<file path="src/rtl/empaquetador_2a8bits.sv">
// Packs four valid 2-bit pairs into one byte and queues finished bytes in a
// two-entry FIFO with a sticky overflow flag for words that found no room.
module empaquetador_2a8bits #(
   parameter int MSB_FIRST = 1
) (
   input  logic       clk,
   input  logic       reset,
   input  logic       valid_in,
   input  logic [1:0] data_in,
   input  logic       pop,
   output logic       valid_out,
   output logic [7:0] data_out,
   output logic [1:0] occupancy,
   output logic       overflow_err
);

   // Drops a pair into its slot; slot order depends on MSB_FIRST.
   function automatic logic [7:0] place_pair(input logic [7:0] word,
                                             input logic [1:0] idx,
                                             input logic [1:0] pair);
      logic [7:0] res;
      logic [2:0] lsb;
      res = word;
      if (MSB_FIRST != 0) lsb = 3'd6 - {idx, 1'b0};
      else                lsb = {idx, 1'b0};
      res[lsb +: 2] = pair;
      return res;
   endfunction

   logic [1:0] pair_cnt_p0;
   logic [7:0] partial_p0;

   logic [7:0] mem_p1 [2];
   logic       rd_ptr_p1;
   logic       wr_ptr_p1;
   logic [1:0] count_p1;
   logic       ovf_p1;

   logic       push;
   logic       pop_ok;
   logic       accept;
   logic       drop;
   logic [7:0] word_in;

   always_comb begin
      word_in = place_pair(partial_p0, pair_cnt_p0, data_in);
      push    = valid_in && (pair_cnt_p0 == 2'd3);
      pop_ok  = pop && (count_p1 != 2'd0);
      // A full FIFO still takes a word when the head leaves on the same edge.
      accept  = push && ((count_p1 != 2'd2) || pop_ok);
      drop    = push && !accept;
   end

   // Stage 0: pair accumulation
   always_ff @(posedge clk or posedge reset) begin
      if (reset) begin
         pair_cnt_p0 <= 2'd0;
         partial_p0  <= 8'h00;
      end else if (valid_in) begin
         pair_cnt_p0 <= pair_cnt_p0 + 2'd1;
         if (push) partial_p0 <= 8'h00;
         else      partial_p0 <= word_in;
      end
   end

   // Stage 1: output FIFO
   always_ff @(posedge clk or posedge reset) begin
      if (reset) begin
         mem_p1[0] <= 8'h00;
         mem_p1[1] <= 8'h00;
         rd_ptr_p1 <= 1'b0;
         wr_ptr_p1 <= 1'b0;
         count_p1  <= 2'd0;
         ovf_p1    <= 1'b0;
      end else begin
         if (accept) begin
            mem_p1[wr_ptr_p1] <= word_in;
            wr_ptr_p1         <= ~wr_ptr_p1;
         end
         if (pop_ok) rd_ptr_p1 <= ~rd_ptr_p1;
         if (accept && !pop_ok)      count_p1 <= count_p1 + 2'd1;
         else if (pop_ok && !accept) count_p1 <= count_p1 - 2'd1;
         if (drop) ovf_p1 <= 1'b1;
      end
   end

   always_comb begin
      valid_out    = (count_p1 != 2'd0);
      data_out     = valid_out ? mem_p1[rd_ptr_p1] : 8'h00;
      occupancy    = count_p1;
      overflow_err = ovf_p1;
   end

endmodule
</file>
<file path="config.mk">
export PLATFORM = ihp-sg13g2
export DESIGN_NAME = empaquetador_2a8bits
export DESIGN_NICKNAME = d
export VERILOG_FILES = /design/src/rtl/empaquetador_2a8bits.sv
export SDC_FILE = /design/constraint.sdc
export NUM_CORES = 1
export LEC_CHECK = 0
export BUFFER_PORTS_ARGS = -buffer_cell sg13g2_buf_2
export CAP_MARGIN = 20
export CORE_UTILIZATION = 40
export CTS_CLUSTER_SIZE = 4
export DETAILED_ROUTE_END_ITERATION = 10
export SYNTH_ARGS = -nofsm -noshare
export SYNTH_HDL_FRONTEND = slang
export SYNTH_SLANG_ARGS = --single-unit
</file>
<file path="constraint.sdc">
create_clock -name clk -period 3.36 [get_ports clk]
set_clock_uncertainty 0.2 [all_clocks]
set_input_delay 1.008 -clock clk [delete_from_list [all_inputs] [get_ports clk]]
set_output_delay 1.008 -clock clk [all_outputs]
set_load 0.05 [all_outputs]
</file>
## Yosys cells after proc, flatten, opt, wreduce, memory -nomap -nowiden

Index checks and enable logic that the tools add are counted.

| word-level totals | value |
|---|---|
| flip-flop bits (word level) | 31 |
| input port bits | 6 |

| cells by class | value |
|---|---|
| $add $sub $neg | 5 |
| $lt $le $gt $ge | 3 |
| eq/ne operators | 2 |
| shift operators | 2 |
| mux-type cells | 11 |
| bitwise gates (word level) | 4 |
| reductions and logical operators | 12 |

Operators with widths:

| cell | count |
|---|---|
| $mux W8 | 6 |
| $bwmux W16 | 1 |
| $bwmux W8 | 1 |
| $demux W8 S1 | 1 |
| $shift A2 B5 Y8 const A | 1 |
| $shiftx A2 B5 Y8 | 1 |
| $logic_and A1 B1 Y1 | 7 |
| $neg A3 Y5 | 1 |
| $add A2 B1 Y2 const B | 2 |
| $ge A2 B2 Y1 const B | 2 |
| $mux W2 | 2 |
| $not A1 Y2 | 2 |
| $reduce_bool A2 Y1 | 2 |
| $sub A3 B3 Y3 const A | 1 |
| $eq A2 B2 Y1 const B | 1 |
| $logic_not A1 Y1 | 2 |
| $lt A2 B1 Y1 const B | 1 |
| $ne A2 B2 Y1 const B | 1 |
| $not A1 Y1 | 2 |
| $sub A2 B1 Y2 const B | 1 |
| $logic_or A1 B1 Y1 | 1 |

## Depth between registers and ports, before layout

Gate-level depths: netlist of the first run.

| depth | value |
|---|---|
| word-level depth | 8 |
| depth in mapped cells | 5 |
| mapped depth without buffers | 4 |

## Least setup slack after synthesis of the first run

OpenSTA, ideal clock, no wires.

| timing | value |
|---|---|
| path kind | reg2out |
| start | reg count_p1[1], in the netlist occupancy[1] |
| end | out data_out[0] |
| arrival time | 0.870 ns |
| data required time | 2.152 ns |
| path slack | 1.282 ns |
| stages on the path, launching flop included | 3 |
| path buffers | 0 |
| cell sequence | dfrbpq_1 > nor2_2 > a21oi_1 |

| on the way | value |
|---|---|
| cells in the longest elaborated chain, start to end | 2 |

RTL lines:

| element | line | source |
|---|---|---|
| start: declaration | 36 | `logic [1:0] count_p1;` |
| start signal: assignment | 81 | `if (accept && !pop_ok) count_p1 <= count_p1 + 2'd1;` |
| start signal: assignment | 82 | `else if (pop_ok && !accept) count_p1 <= count_p1 - 2'd1;` |
| $reduce_bool A2 Y1 | 88 | `valid_out = (count_p1 != 2'd0);` |
| $mux W8 | 89 | `data_out = valid_out ? mem_p1[rd_ptr_p1] : 8'h00;` |
| end: declaration | 12 | `output logic [7:0] data_out,` |

Every way passes these cells.

## Worst setup path after layout of the first run

| timing | value |
|---|---|
| start | reg rd_ptr_p1 |
| end | out data_out[3] |

| on the way | value |
|---|---|
| cells in the longest elaborated chain, start to end | 5 |

RTL lines:

| element | line | source |
|---|---|---|
| start: declaration | 34 | `logic rd_ptr_p1;` |
| start signal: assignment | 80 | `if (pop_ok) rd_ptr_p1 <= ~rd_ptr_p1;` |
| $not A1 Y2 (implied by the code) | 89 |  |
| $mux W8 (implied by the code) (3 in a row) | 89 |  |
| $mux W8 | 89 |  |

Every way passes these cells. The select of a mux whose other input is x is not followed.

==> results.yml, run 1 <==
synth:
  count_of_distinct_cell_types_in_the_synthesized_netlist: 22
  synth-seq-area-share: 0.556
  syn-cell-area_sq_um: 2730
  synth.ff_latch_count: 31
  synth_top_area_cell: "sg13g2_dfrbpq_1"
  top_cells_by_area_in_the_synthesized_netlist: "sg13g2_dfrbpq_1 (56%), sg13g2_mux2_1 (16%), sg13g2_nand2_1 (4.8%), sg13g2_nand2b_1 (4.3%), sg13g2_a21oi_1 (3.3%)"
  syn-instance-count: 140
  synth_warnings: 1
  postSynthNetCount: 146
  syn_area_per_cell_sq_um: 19.5
  synth_top_area_share: 0.556
floorplanning:
  core_outline_area_sq_um: 6520
  die_height_um: 118
  start_util: 0.419
  nWellTaps: 0
  fp.dieW_um: 118
  ioPinCount: 18
  die_area_sq_um: 13800
  cell_rows: 21
routing:
  wl_metal4_um: 0
  totalWireLength_um: 4120
  drc_violation_count_after_routing: 0
  detail_route.vias_per_cell: 6.23
  routed_wire_length_per_instance_um: 23.9
  routed-wl-metal3_um: 1940
  final_antenna_net_count: 0
  wirelength_metal2_um: 2180
  detail_route.first_pass.iterations: 4
  drt_iter0_drc: 51
  maxUsedRoutingLayer: "Metal3"
  routed-via-count: 1072
job:
  max_cap_viol_count: 0
finish:
  antennaDiodeCount: 0
  layout_cell_share_with_drive_strength_beyond_1: 0.169
  layout.nets: 179
  area.growth.synth_to_final_pct: 11.2
  layout.cells.most_common: "sg13g2_dfrbpq_1"
  fin_cells: 172
  layout.cells.most_common_list: "sg13g2_dfrbpq_1 (31), sg13g2_mux2_1 (24), sg13g2_nand2_1 (18)"
  layout.core_utilization: 0.466
timing:
  fin_worst_hold_slack_ns: 0.0821
  rsz_0062_raised_after_global_routing: "false"
  setup_slack_ns: 1.04
  setup_viol_count_final: 0
  setup_total_negative_slack_ns: 0
  slew_headroom: 0.890
  period_minus_slack_ns: 2.32
  worst_pin_slew_ns: 0.275
  finalCritPeriodShare: 0.692
  drv_fanout: 0
  max_clock_freq_mhz: 430
  final_hold_viol_count: 0
  timing.final.max_slew_violations: 0
clocking:
  post_cts_resized: 0
  hold_fix_buffers_at_cts: 0
  clock_insertion_delay_at_the_later_pin_of_the_skew_report_ns: 0.22
  htreeDepth: 3
  clock-sinks: 31
  clock_tree.buffer_depth: 2
  cts_made_buffers: 9
  clock-root-buffer: "sg13g2_buf_4"
  post-cts-setup-buffers: 0
  clk_transition_reported_paths_ns: 0.04
  cts_tree: "built"
placement:
  gp_routability_congestion: 0.466
  numPortBuffers: 17
  dp_cells: 162
  dpl_worst_slack_ns: 1.22
  hpwlAfterDp_um: 3090
global_routing:
  number_of_global_route_vias_before_repair: 1130
  first_pass_grt_wire_length_um: 6850
  grt-ovfl-total: 0
  grt_start_max_net_pins: 9
  globalRouteTotalUtil: 0.0461
  antenna_found_initial: 0
critical_path:
  critical_path_peak_fanout: 6
  setup.worst_path.end_class: "output port"
  worstSetupStartpointType: "register"
  worst-setup-path-type: "register to output port"
  critPathRequiredTime_ns: 2.15
  cp.arrival_ns: 1.12
outcome:
  outcome: "finished clean"
pwr:
  vdd_drop_max_mv: 1.71
  power_per_cell_area_nw_per_um2: 462
  static-leakage-power_uw: 0.233
min_path:
  hold_path_class: "register to register"
layout make-up:
cell class | count | area (sq um)
Multi-Input combinational cell | 100 | 1130
Sequential cell | 31 | 1520
Clock buffer | 9 | 131
Clock inverter | 1 | 5.44
Timing Repair Buffer | 27 | 227
Fill cell | 379 | 3480
Inverter | 4 | 21.8
sequential cells by signal, indices dropped and copies added, names as in the netlist:
| signal | cells |
|---|---|
| rd_ptr_p1 | 1 |
| occupancy | 2 |
| pair_cnt_p0 | 2 |
| wr_ptr_p1 | 1 |
| partial_p0 | 8 |
| overflow_err | 1 |
| mem_p1 | 16 |
cells in the mapped netlist:
cell / instances
sg13g2_nand2b_1: 13
sg13g2_and2_1: 2
sg13g2_a21oi_1: 10
sg13g2_nand3_1: 2
sg13g2_a22oi_1: 3
sg13g2_nand2_1: 18
sg13g2_nor2_1: 4
sg13g2_dfrbpq_1: 31
sg13g2_nor2_2: 2
sg13g2_buf_1: 2
sg13g2_xnor2_1: 4
sg13g2_nor2b_1: 3
sg13g2_or2_1: 2
sg13g2_buf_2: 2
sg13g2_o21ai_1: 7
sg13g2_inv_1: 4
sg13g2_and3_1: 2
sg13g2_nand2b_2: 1
sg13g2_xor2_1: 1
sg13g2_nor3_1: 2
sg13g2_buf_8: 1
sg13g2_mux2_1: 24
per-layer routing:
layer / track usage / vias to the layer above
Metal1: - / 567
Metal2: 0.115 / 505
Metal3: 0.0746 / 0
Metal4: 0 / 0
Metal5: 0 / -
through the flow:
stage | cell area, sq um | total power [uW]
after floorplan | 2730 | 1130
after global placement | 2900 | 1220
after detailed placement | 2900 | 1230
after CTS | 3040 | 1420
after global routing | 3040 | 1480
final | 3040 | 1400
power breakdown:
| group | switching, uW | internal, uW |
|---|---|---|
| Clock | 83.3 | 98.5 |
| Combinational | 236 | 209 |
| Sequential | 68.0 | 710 |
worst max-delay path: stages, from the launching register on:
cell             delay, ns
sg13g2_dfrbpq_1       0.22
sg13g2_buf_1          0.13
sg13g2_buf_1          0.13
sg13g2_buf_1          0.12
sg13g2_nand2_1        0.06
sg13g2_a21oi_1        0.07
sg13g2_buf_2          0.16
kinds of logic (layout without fill, tap and decap cells):
| group | count (synthesis) | in the layout | synth area share |
|---|---|---|---|
| and+or+nand+nor | 51 | 51 | 0.161 |
| DFF | 31 | 31 | 0.556 |
| AOI/OAI and AO/OA | 20 | 20 | 0.0684 |
| buffers and inverters | 9 | 41 | 0.0286 |
| xor gates and xnor gates | 5 | 5 | 0.0266 |
| muxes | 24 | 24 | 0.159 |
path summary, 6_finish.rpt:
| path | cells after the start | slack [ns] | to | start |
|---|---|---|---|---|
| max | 6 | 1.04 | data_out[3] | rd_ptr_p1 |
| min | 1 | 0.08 | partial_p0[0] | partial_p0[0] |
| max reg2reg | 4 | 1.99 | mem_p1[5] | occupancy[0] |
| min reg2reg | 1 | 0.08 | partial_p0[0] | partial_p0[0] |
| max in group asynchronous | 4 | 1.56 | mem_p1[13] | reset |
| min in group asynchronous | 2 | 0.86 | partial_p0[0] | reset |
Note: power is estimated with default switching activity, not from simulation.
==> inputs of run 2 (changes only) <==
ABC_AREA = 1   (was unset)
clock period = 2.1 ns   (was 3.36 ns; I/O delays follow)
==> run 2 against run 1 <==
Setup slack got worse by 0.89 ns. Global-route usage increased by 0.085 points. Synthesized cell count increased by 26%. Die area is 0.84% higher. Cell area shrank 0.12%. Via count is 7.6% higher. Core utilization is 0.33 points lower. Critical path depth unchanged.
==> results.yml, run 2 <==
timing:
  rsz_0062_raised_after_global_routing: "false"
  timing.final.max_slew_violations: 0
  period_minus_slack_ns: 1.96
  slew_headroom: 0.918
  finalCritPeriodShare: 0.932
  worst_pin_slew_ns: 0.205
  fin_worst_hold_slack_ns: 0.0749
  setup_viol_count_final: 0
  setup_total_negative_slack_ns: 0
  drv_fanout: 0
  max_clock_freq_mhz: 511
  setup_slack_ns: 0.143
  final_hold_viol_count: 0
finish:
  antennaDiodeCount: 0
  layout.core_utilization: 0.463
  layout.nets: 218
  layout_cell_share_with_drive_strength_beyond_1: 0.161
  area.growth.synth_to_final_pct: 9.78
  layout.cells.most_common_list: "sg13g2_o21ai_1 (39), sg13g2_nand2_1 (36), sg13g2_inv_1 (33)"
  fill_cells: 414
  max_flop_register: "mem_p1"
  largestRegisters: "mem_p1 (16), partial_p0 (8)"
  layout.cells.most_common: "sg13g2_o21ai_1"
  largest_register_ffs: 16
critical_path:
  timing.reg2reg.setup_slack_ns: 0.75
  critPathMaxStageDelay_ns: 0.24
  worst_path_max_delay_cell: "sg13g2_dfrbpq_1"
  critPathRequiredTime_ns: 1.27
  critical_path.reg2reg.endpoint: "mem_p1[7]"
  worst_r2r_startpoint: "pair_cnt_p0[0]"
  critical_path_peak_fanout: 8
  worst-r2r-cell-count: 7
  worstSetupStartpointType: "register"
  cp_cell_sequence: "inv_1 -> nand2_1 -> buf_1 -> o21ai_1 -> a21oi_1 -> buf_2"
  timing.critical_path.max_delay_family: "buffers and inverters"
  setup.worst_path.end_class: "output port"
  worst-setup-path-type: "register to output port"
  cp.arrival_ns: 1.13
  crit_buf_inv: 3
global_routing:
  antenna_found_initial: 0
  grt-ovfl-total: 0
  number_of_global_route_vias_before_repair: 1248
  grt_start_max_net_pins: 9
  first_pass_grt_wire_length_um: 6980
  globalRouteTotalUtil: 0.0469
placement:
  gp_routability_congestion: 0.453
  hpwlAfterDp_um: 3200
  numPortBuffers: 17
  dpl_worst_slack_ns: 0.327
pwr:
  power_per_cell_area_nw_per_um2: 764
  p_sw_frac: 0.340
  sequentialPowerShare: 0.515
  power.net_switching_uw: 789
  p_int_uw: 1530
  power.combinational.fraction: 0.359
  static-leakage-power_uw: 0.229
  clock_power_frac: 0.126
  vdd_drop_max_mv: 3.99
  power.total_uw: 2320
clocking:
  clock-root-buffer: "sg13g2_buf_4"
  clock_tree.buffer_depth: 2
  hold_fix_buffers_at_cts: 0
  clk_transition_reported_paths_ns: 0.04
  post-cts-setup-buffers: 0
  htreeDepth: 3
  clock-sinks: 31
  post_cts_resized: 0
  cts_made_buffers: 9
  cts_tree: "built"
  clock_insertion_delay_at_the_later_pin_of_the_skew_report_ns: 0.22
synth:
  syn-instance-count: 177
  synth_simple_gate_area_frac: 0.158
  synth-seq-area-share: 0.550
  synth_top_area_cell: "sg13g2_dfrbpq_1"
  synth_warnings: 1
  top_cells_by_area_in_the_synthesized_netlist: "sg13g2_dfrbpq_1 (55%), sg13g2_o21ai_1 (13%), sg13g2_nand2_1 (9.5%), sg13g2_inv_1 (6.3%), sg13g2_a21oi_1 (2.6%)"
  synth.cells.most_frequent: "sg13g2_o21ai_1 (39), sg13g2_nand2_1 (36), sg13g2_inv_1 (32)"
  count_of_distinct_cell_types_in_the_synthesized_netlist: 21
  synth.area.mux_share: 0
  synth.ff_latch_count: 31
  synth_comb_area_leader: "compound AO/OA/AOI/OAI gates"
  postSynthNetCount: 183
  synth_flop_cell: "sg13g2_dfrbpq_1"
  syn_area_per_cell_sq_um: 15.6
  synth_most_common_cell: "sg13g2_o21ai_1"
  synth-compound-area-share: 0.159
  synth_top_area_share: 0.550
  syn-cell-area_sq_um: 2760
  synthXorXnorAreaFrac: 0.0263
min_path:
  min-delay-start: "partial_p0[0]"
  holdPathStages: 1
  hold_path_class: "register to register"
  holdPathEnd: "partial_p0[0]"
routing:
  wirelength_metal2_um: 2240
  drc_violation_count_after_routing: 0
  detail_route.vias_per_cell: 5.47
  detail_route.first_pass.iterations: 5
  totalWireLength_um: 4160
  final_antenna_net_count: 0
  routed_wire_length_per_instance_um: 19.7
  drt_iter0_drc: 78
  wl_metal4_um: 36
  routed-wl-metal3_um: 1890
  routed-via-count: 1154
job:
  max_cap_viol_count: 0
floorplanning:
  ioPinCount: 18
  die_height_um: 118
  fp.dieW_um: 118
  cell_rows: 21
  nWellTaps: 0
  core_outline_area_sq_um: 6550
  die_area_sq_um: 14000
  start_util: 0.422
outcome:
  outcome: "finished clean"
[run 2: layer usage]
layer   track usage  part of all wire
Metal3       0.0771              0.45
Metal4            0            0.0087
Metal2        0.115              0.54
Metal5            0                 0
[run 2: per-stage QoR]
stage,cells,area [sq um]
CTS,211,3030
floorplan,177,2760
global placement,201,2900
finish,211,3030
detailed placement,201,2900
global route,211,3030
[run 2: layout make-up]
class / count / area (sq um) / share of cell area
clock buffer: 9 / 131 / 0.0431
sequential: 31 / 1520 / 0.501
inverter: 33 / 181 / 0.0598
clock inverter: 1 / 5.44 / 0.00179
timing repair buffer: 30 / 249 / 0.0819
multi-input combinational: 107 / 949 / 0.313
[run 2: power groups by stage]
stage / Sequential, uW / Combinational (uW) / Clock (uW)
detailed placement: 1200 / 840 / 0
CTS: 1190 / 844 / 303
global placement: 1200 / 833 / 0
global route: 1210 / 924 / 331
finish: 1190 / 832 / 292
floorplan: 1230 / 598 / 0
[run 2: cells by family (layout without fill, tap and decap cells)]
group,count (synthesis),after routing
AOI/OAI and AO/OA,48,48
buffers and inverters,39,73
and+or+nand+nor,54,54
DFF,31,31
xor gates and xnor gates,5,5
[run 2: worst max-delay path by stage]
stage | from | to | slack (ns) | cells past startpoint
floorplan | occupancy[0] | data_out[0] | 0.06 | 5
detailed placement | valid_in | mem_p1[12] | 0.33 | 8
CTS | occupancy[0] | data_out[2] | 0.12 | 6
global route | occupancy[0] | data_out[4] | 0.01 | 6
finish | occupancy[0] | data_out[2] | 0.14 | 6
global placement | valid_in | mem_p1[10] | 0.37 | 8
[run 2: worst reg2reg max path: stages, from the launching register on]
cell and delay, ns:
sg13g2_dfrbpq_1 0.23, sg13g2_nand3_1 0.18, sg13g2_nor2_2 0.13, sg13g2_inv_2 0.05, sg13g2_nor2_2 0.11, sg13g2_buf_1 0.19
sg13g2_nand2_1 0.08, sg13g2_o21ai_1 0.04
==> inputs of run 3 (changes only) <==
ABC_AREA = unset   (was 1)
==> run 3 against run 2 <==
Non-clock buffer count unchanged. Global-route usage is 0.14 points higher. Sequential power increased by 5%. Largest power group unchanged. Cell area grew 0.84%. Via count decreased by 9.6%. Highest routed layer unchanged. Final cell count decreased by 17%. Routed wire length up 4.7%. Clock power about the same. Core utilization is 0.66 points higher. Critical path depth down 2.
==> results.yml, run 3 (synthesized netlist as in run 1, its figures left out) <==
placement:
  gp_routability_congestion: 0.474
  numPortBuffers: 17
  dp_cells: 165
  hpwlAfterDp_um: 3300
  placed_cell_area_sq_um: 2920
floorplanning:
  die_height_um: 118
  start_util: 0.419
  nWellTaps: 0
  ioPinCount: 18
  fp.dieW_um: 118
  core_outline_area_sq_um: 6520
  die_area_sq_um: 13800
  cell_rows: 21
pwr:
  sequentialPowerShare: 0.552
  clock_power_frac: 0.129
  vdd_drop_max_mv: 4.01
  power_per_cell_area_nw_per_um2: 739
  power.net_switching_uw: 632
  p_sw_frac: 0.280
  p_int_uw: 1630
  static-leakage-power_uw: 0.229
  power.combinational.fraction: 0.318
critical_path:
  worst_path_max_delay_cell: "sg13g2_dfrbpq_1"
  critPathRequiredTime_ns: 1.27
  worstSetupStartpointType: "register"
  cp.arrival_ns: 0.96
  worst-setup-path-type: "register to output port"
  critical_path_peak_fanout: 8
  critPathMaxStageDelay_ns: 0.26
  cp_cell_sequence: "nor2_2 -> buf_1 -> a21oi_1 -> buf_2"
  setup.worst_path.end_class: "output port"
routing:
  drt_iter0_drc: 50
  maxUsedRoutingLayer: "Metal4"
  detail_route.vias_per_cell: 5.96
  totalWireLength_um: 4350
  wl_metal4_um: 60
  final_antenna_net_count: 0
  wirelength_metal2_um: 2340
  drc_violation_count_after_routing: 0
  routed_wire_length_per_instance_um: 24.9
  routed-via-count: 1043
  detail_route.first_pass.iterations: 4
  routed-wl-metal3_um: 1960
min_path:
  hold_path_class: "register to register"
finish:
  multiInputGateArea_sq_um: 1130
  max_flop_register: "mem_p1"
  layout.cells.most_common: "sg13g2_dfrbpq_1"
  ff_latch_area_sq_um: 1520
  largestRegisters: "mem_p1 (16), partial_p0 (8)"
  area.growth.synth_to_final_pct: 12.0
  layout.cells.most_common_list: "sg13g2_dfrbpq_1 (31), sg13g2_mux2_1 (24), sg13g2_nand2_1 (18)"
  largest_register_ffs: 16
  layout_cell_share_with_drive_strength_beyond_1: 0.166
  final_instance_area_sq_um: 3060
  layout.nets: 182
  fill_cells: 395
  antennaDiodeCount: 0
  fin_cells: 175
global_routing:
  number_of_global_route_vias_before_repair: 1138
  globalRouteTotalUtil: 0.0483
  first_pass_grt_wire_length_um: 7160
  grt-ovfl-total: 0
  antenna_found_initial: 0
  grt_start_max_net_pins: 9
timing:
  final_hold_viol_count: 0
  setup_total_negative_slack_ns: 0
  drv_fanout: 0
  worst_pin_slew_ns: 0.269
  max_clock_freq_mhz: 560
  slew_headroom: 0.893
  timing.final.max_slew_violations: 0
  setup_viol_count_final: 0
  period_minus_slack_ns: 1.79
  finalCritPeriodShare: 0.851
  rsz_0062_raised_after_global_routing: "false"
clocking:
  post-cts-setup-buffers: 0
  post_cts_resized: 0
  clock_insertion_delay_at_the_later_pin_of_the_skew_report_ns: 0.22
  clock_tree.buffer_depth: 2
  hold_fix_buffers_at_cts: 0
  clock-root-buffer: "sg13g2_buf_4"
  clk_transition_reported_paths_ns: 0.04
  cts_made_buffers: 9
  cts_tree: "built"
  htreeDepth: 3
  clock-sinks: 31
job:
  max_cap_viol_count: 0
outcome:
  outcome: "finished clean"
==> run 3: power by group through the flow <==
| stage | logic [uW] | clock network (uW) | registers, uW |
|---|---|---|---|
| 2_1_floorplan | 556 | 0 | 1250 |
| 3_3_place_gp | 704 | 0 | 1250 |
| 3_5_place_dp | 727 | 0 | 1260 |
| 4_1_cts | 729 | 301 | 1250 |
| 5_1_grt | 786 | 325 | 1280 |
| 6_report | 720 | 292 | 1250 |
==> run 3: worst paths after layout <==
path,startpoint,end,slack (ns),cells past startpoint
max,occupancy[1],data_out[7],0.31,4
min,partial_p0[0],partial_p0[0],0.07,1
max reg2reg,pair_cnt_p0[1],occupancy[1],0.76,5
min reg2reg,partial_p0[0],partial_p0[0],0.07,1
max in group asynchronous,reset,partial_p0[5],0.77,4
min in group asynchronous,reset,mem_p1[15],0.52,2
==> run 3: metal layers <==
layer / vias up / GRT usage
Metal1: 570 / -
Metal5: - / 0
Metal3: 13 / 0.0813
Metal2: 460 / 0.116
Metal4: 0 / 0
==> run 3: layout make-up <==
cell class / count / share of cell area
flip-flops and latches: 31 / 0.496
multi-input cells: 100 / 0.371
repair buffers: 30 / 0.0813
clock buffers: 9 / 0.0427
inverters: 4 / 0.00712
clock inverters: 1 / 0.00178
==> run 3: per-stage QoR <==
step | hold slack (ns) | setup WS (ns) | total power (uW) | utilization
finish | 0.0736 | 0.313 | 2260 | 0.470
global route | 0.0896 | 0.200 | 2390 | 0.470
CTS | 0.0767 | 0.289 | 2280 | 0.470
detailed placement | 0.0662 | 0.340 | 1990 | 0.449
global placement | 0.0646 | 0.363 | 1960 | 0.449
floorplan | 0.0545 | 0.400 | 1800 | -
==> run 3: worst max-delay path, delay by kind of cell, from the launching register on <==
family                 cells  cell delay (ns)
buffers and inverters      2             0.32
DFF                        1             0.26
AOI/OAI and AO/OA          1             0.11
and+or+nand+nor            1             0.06
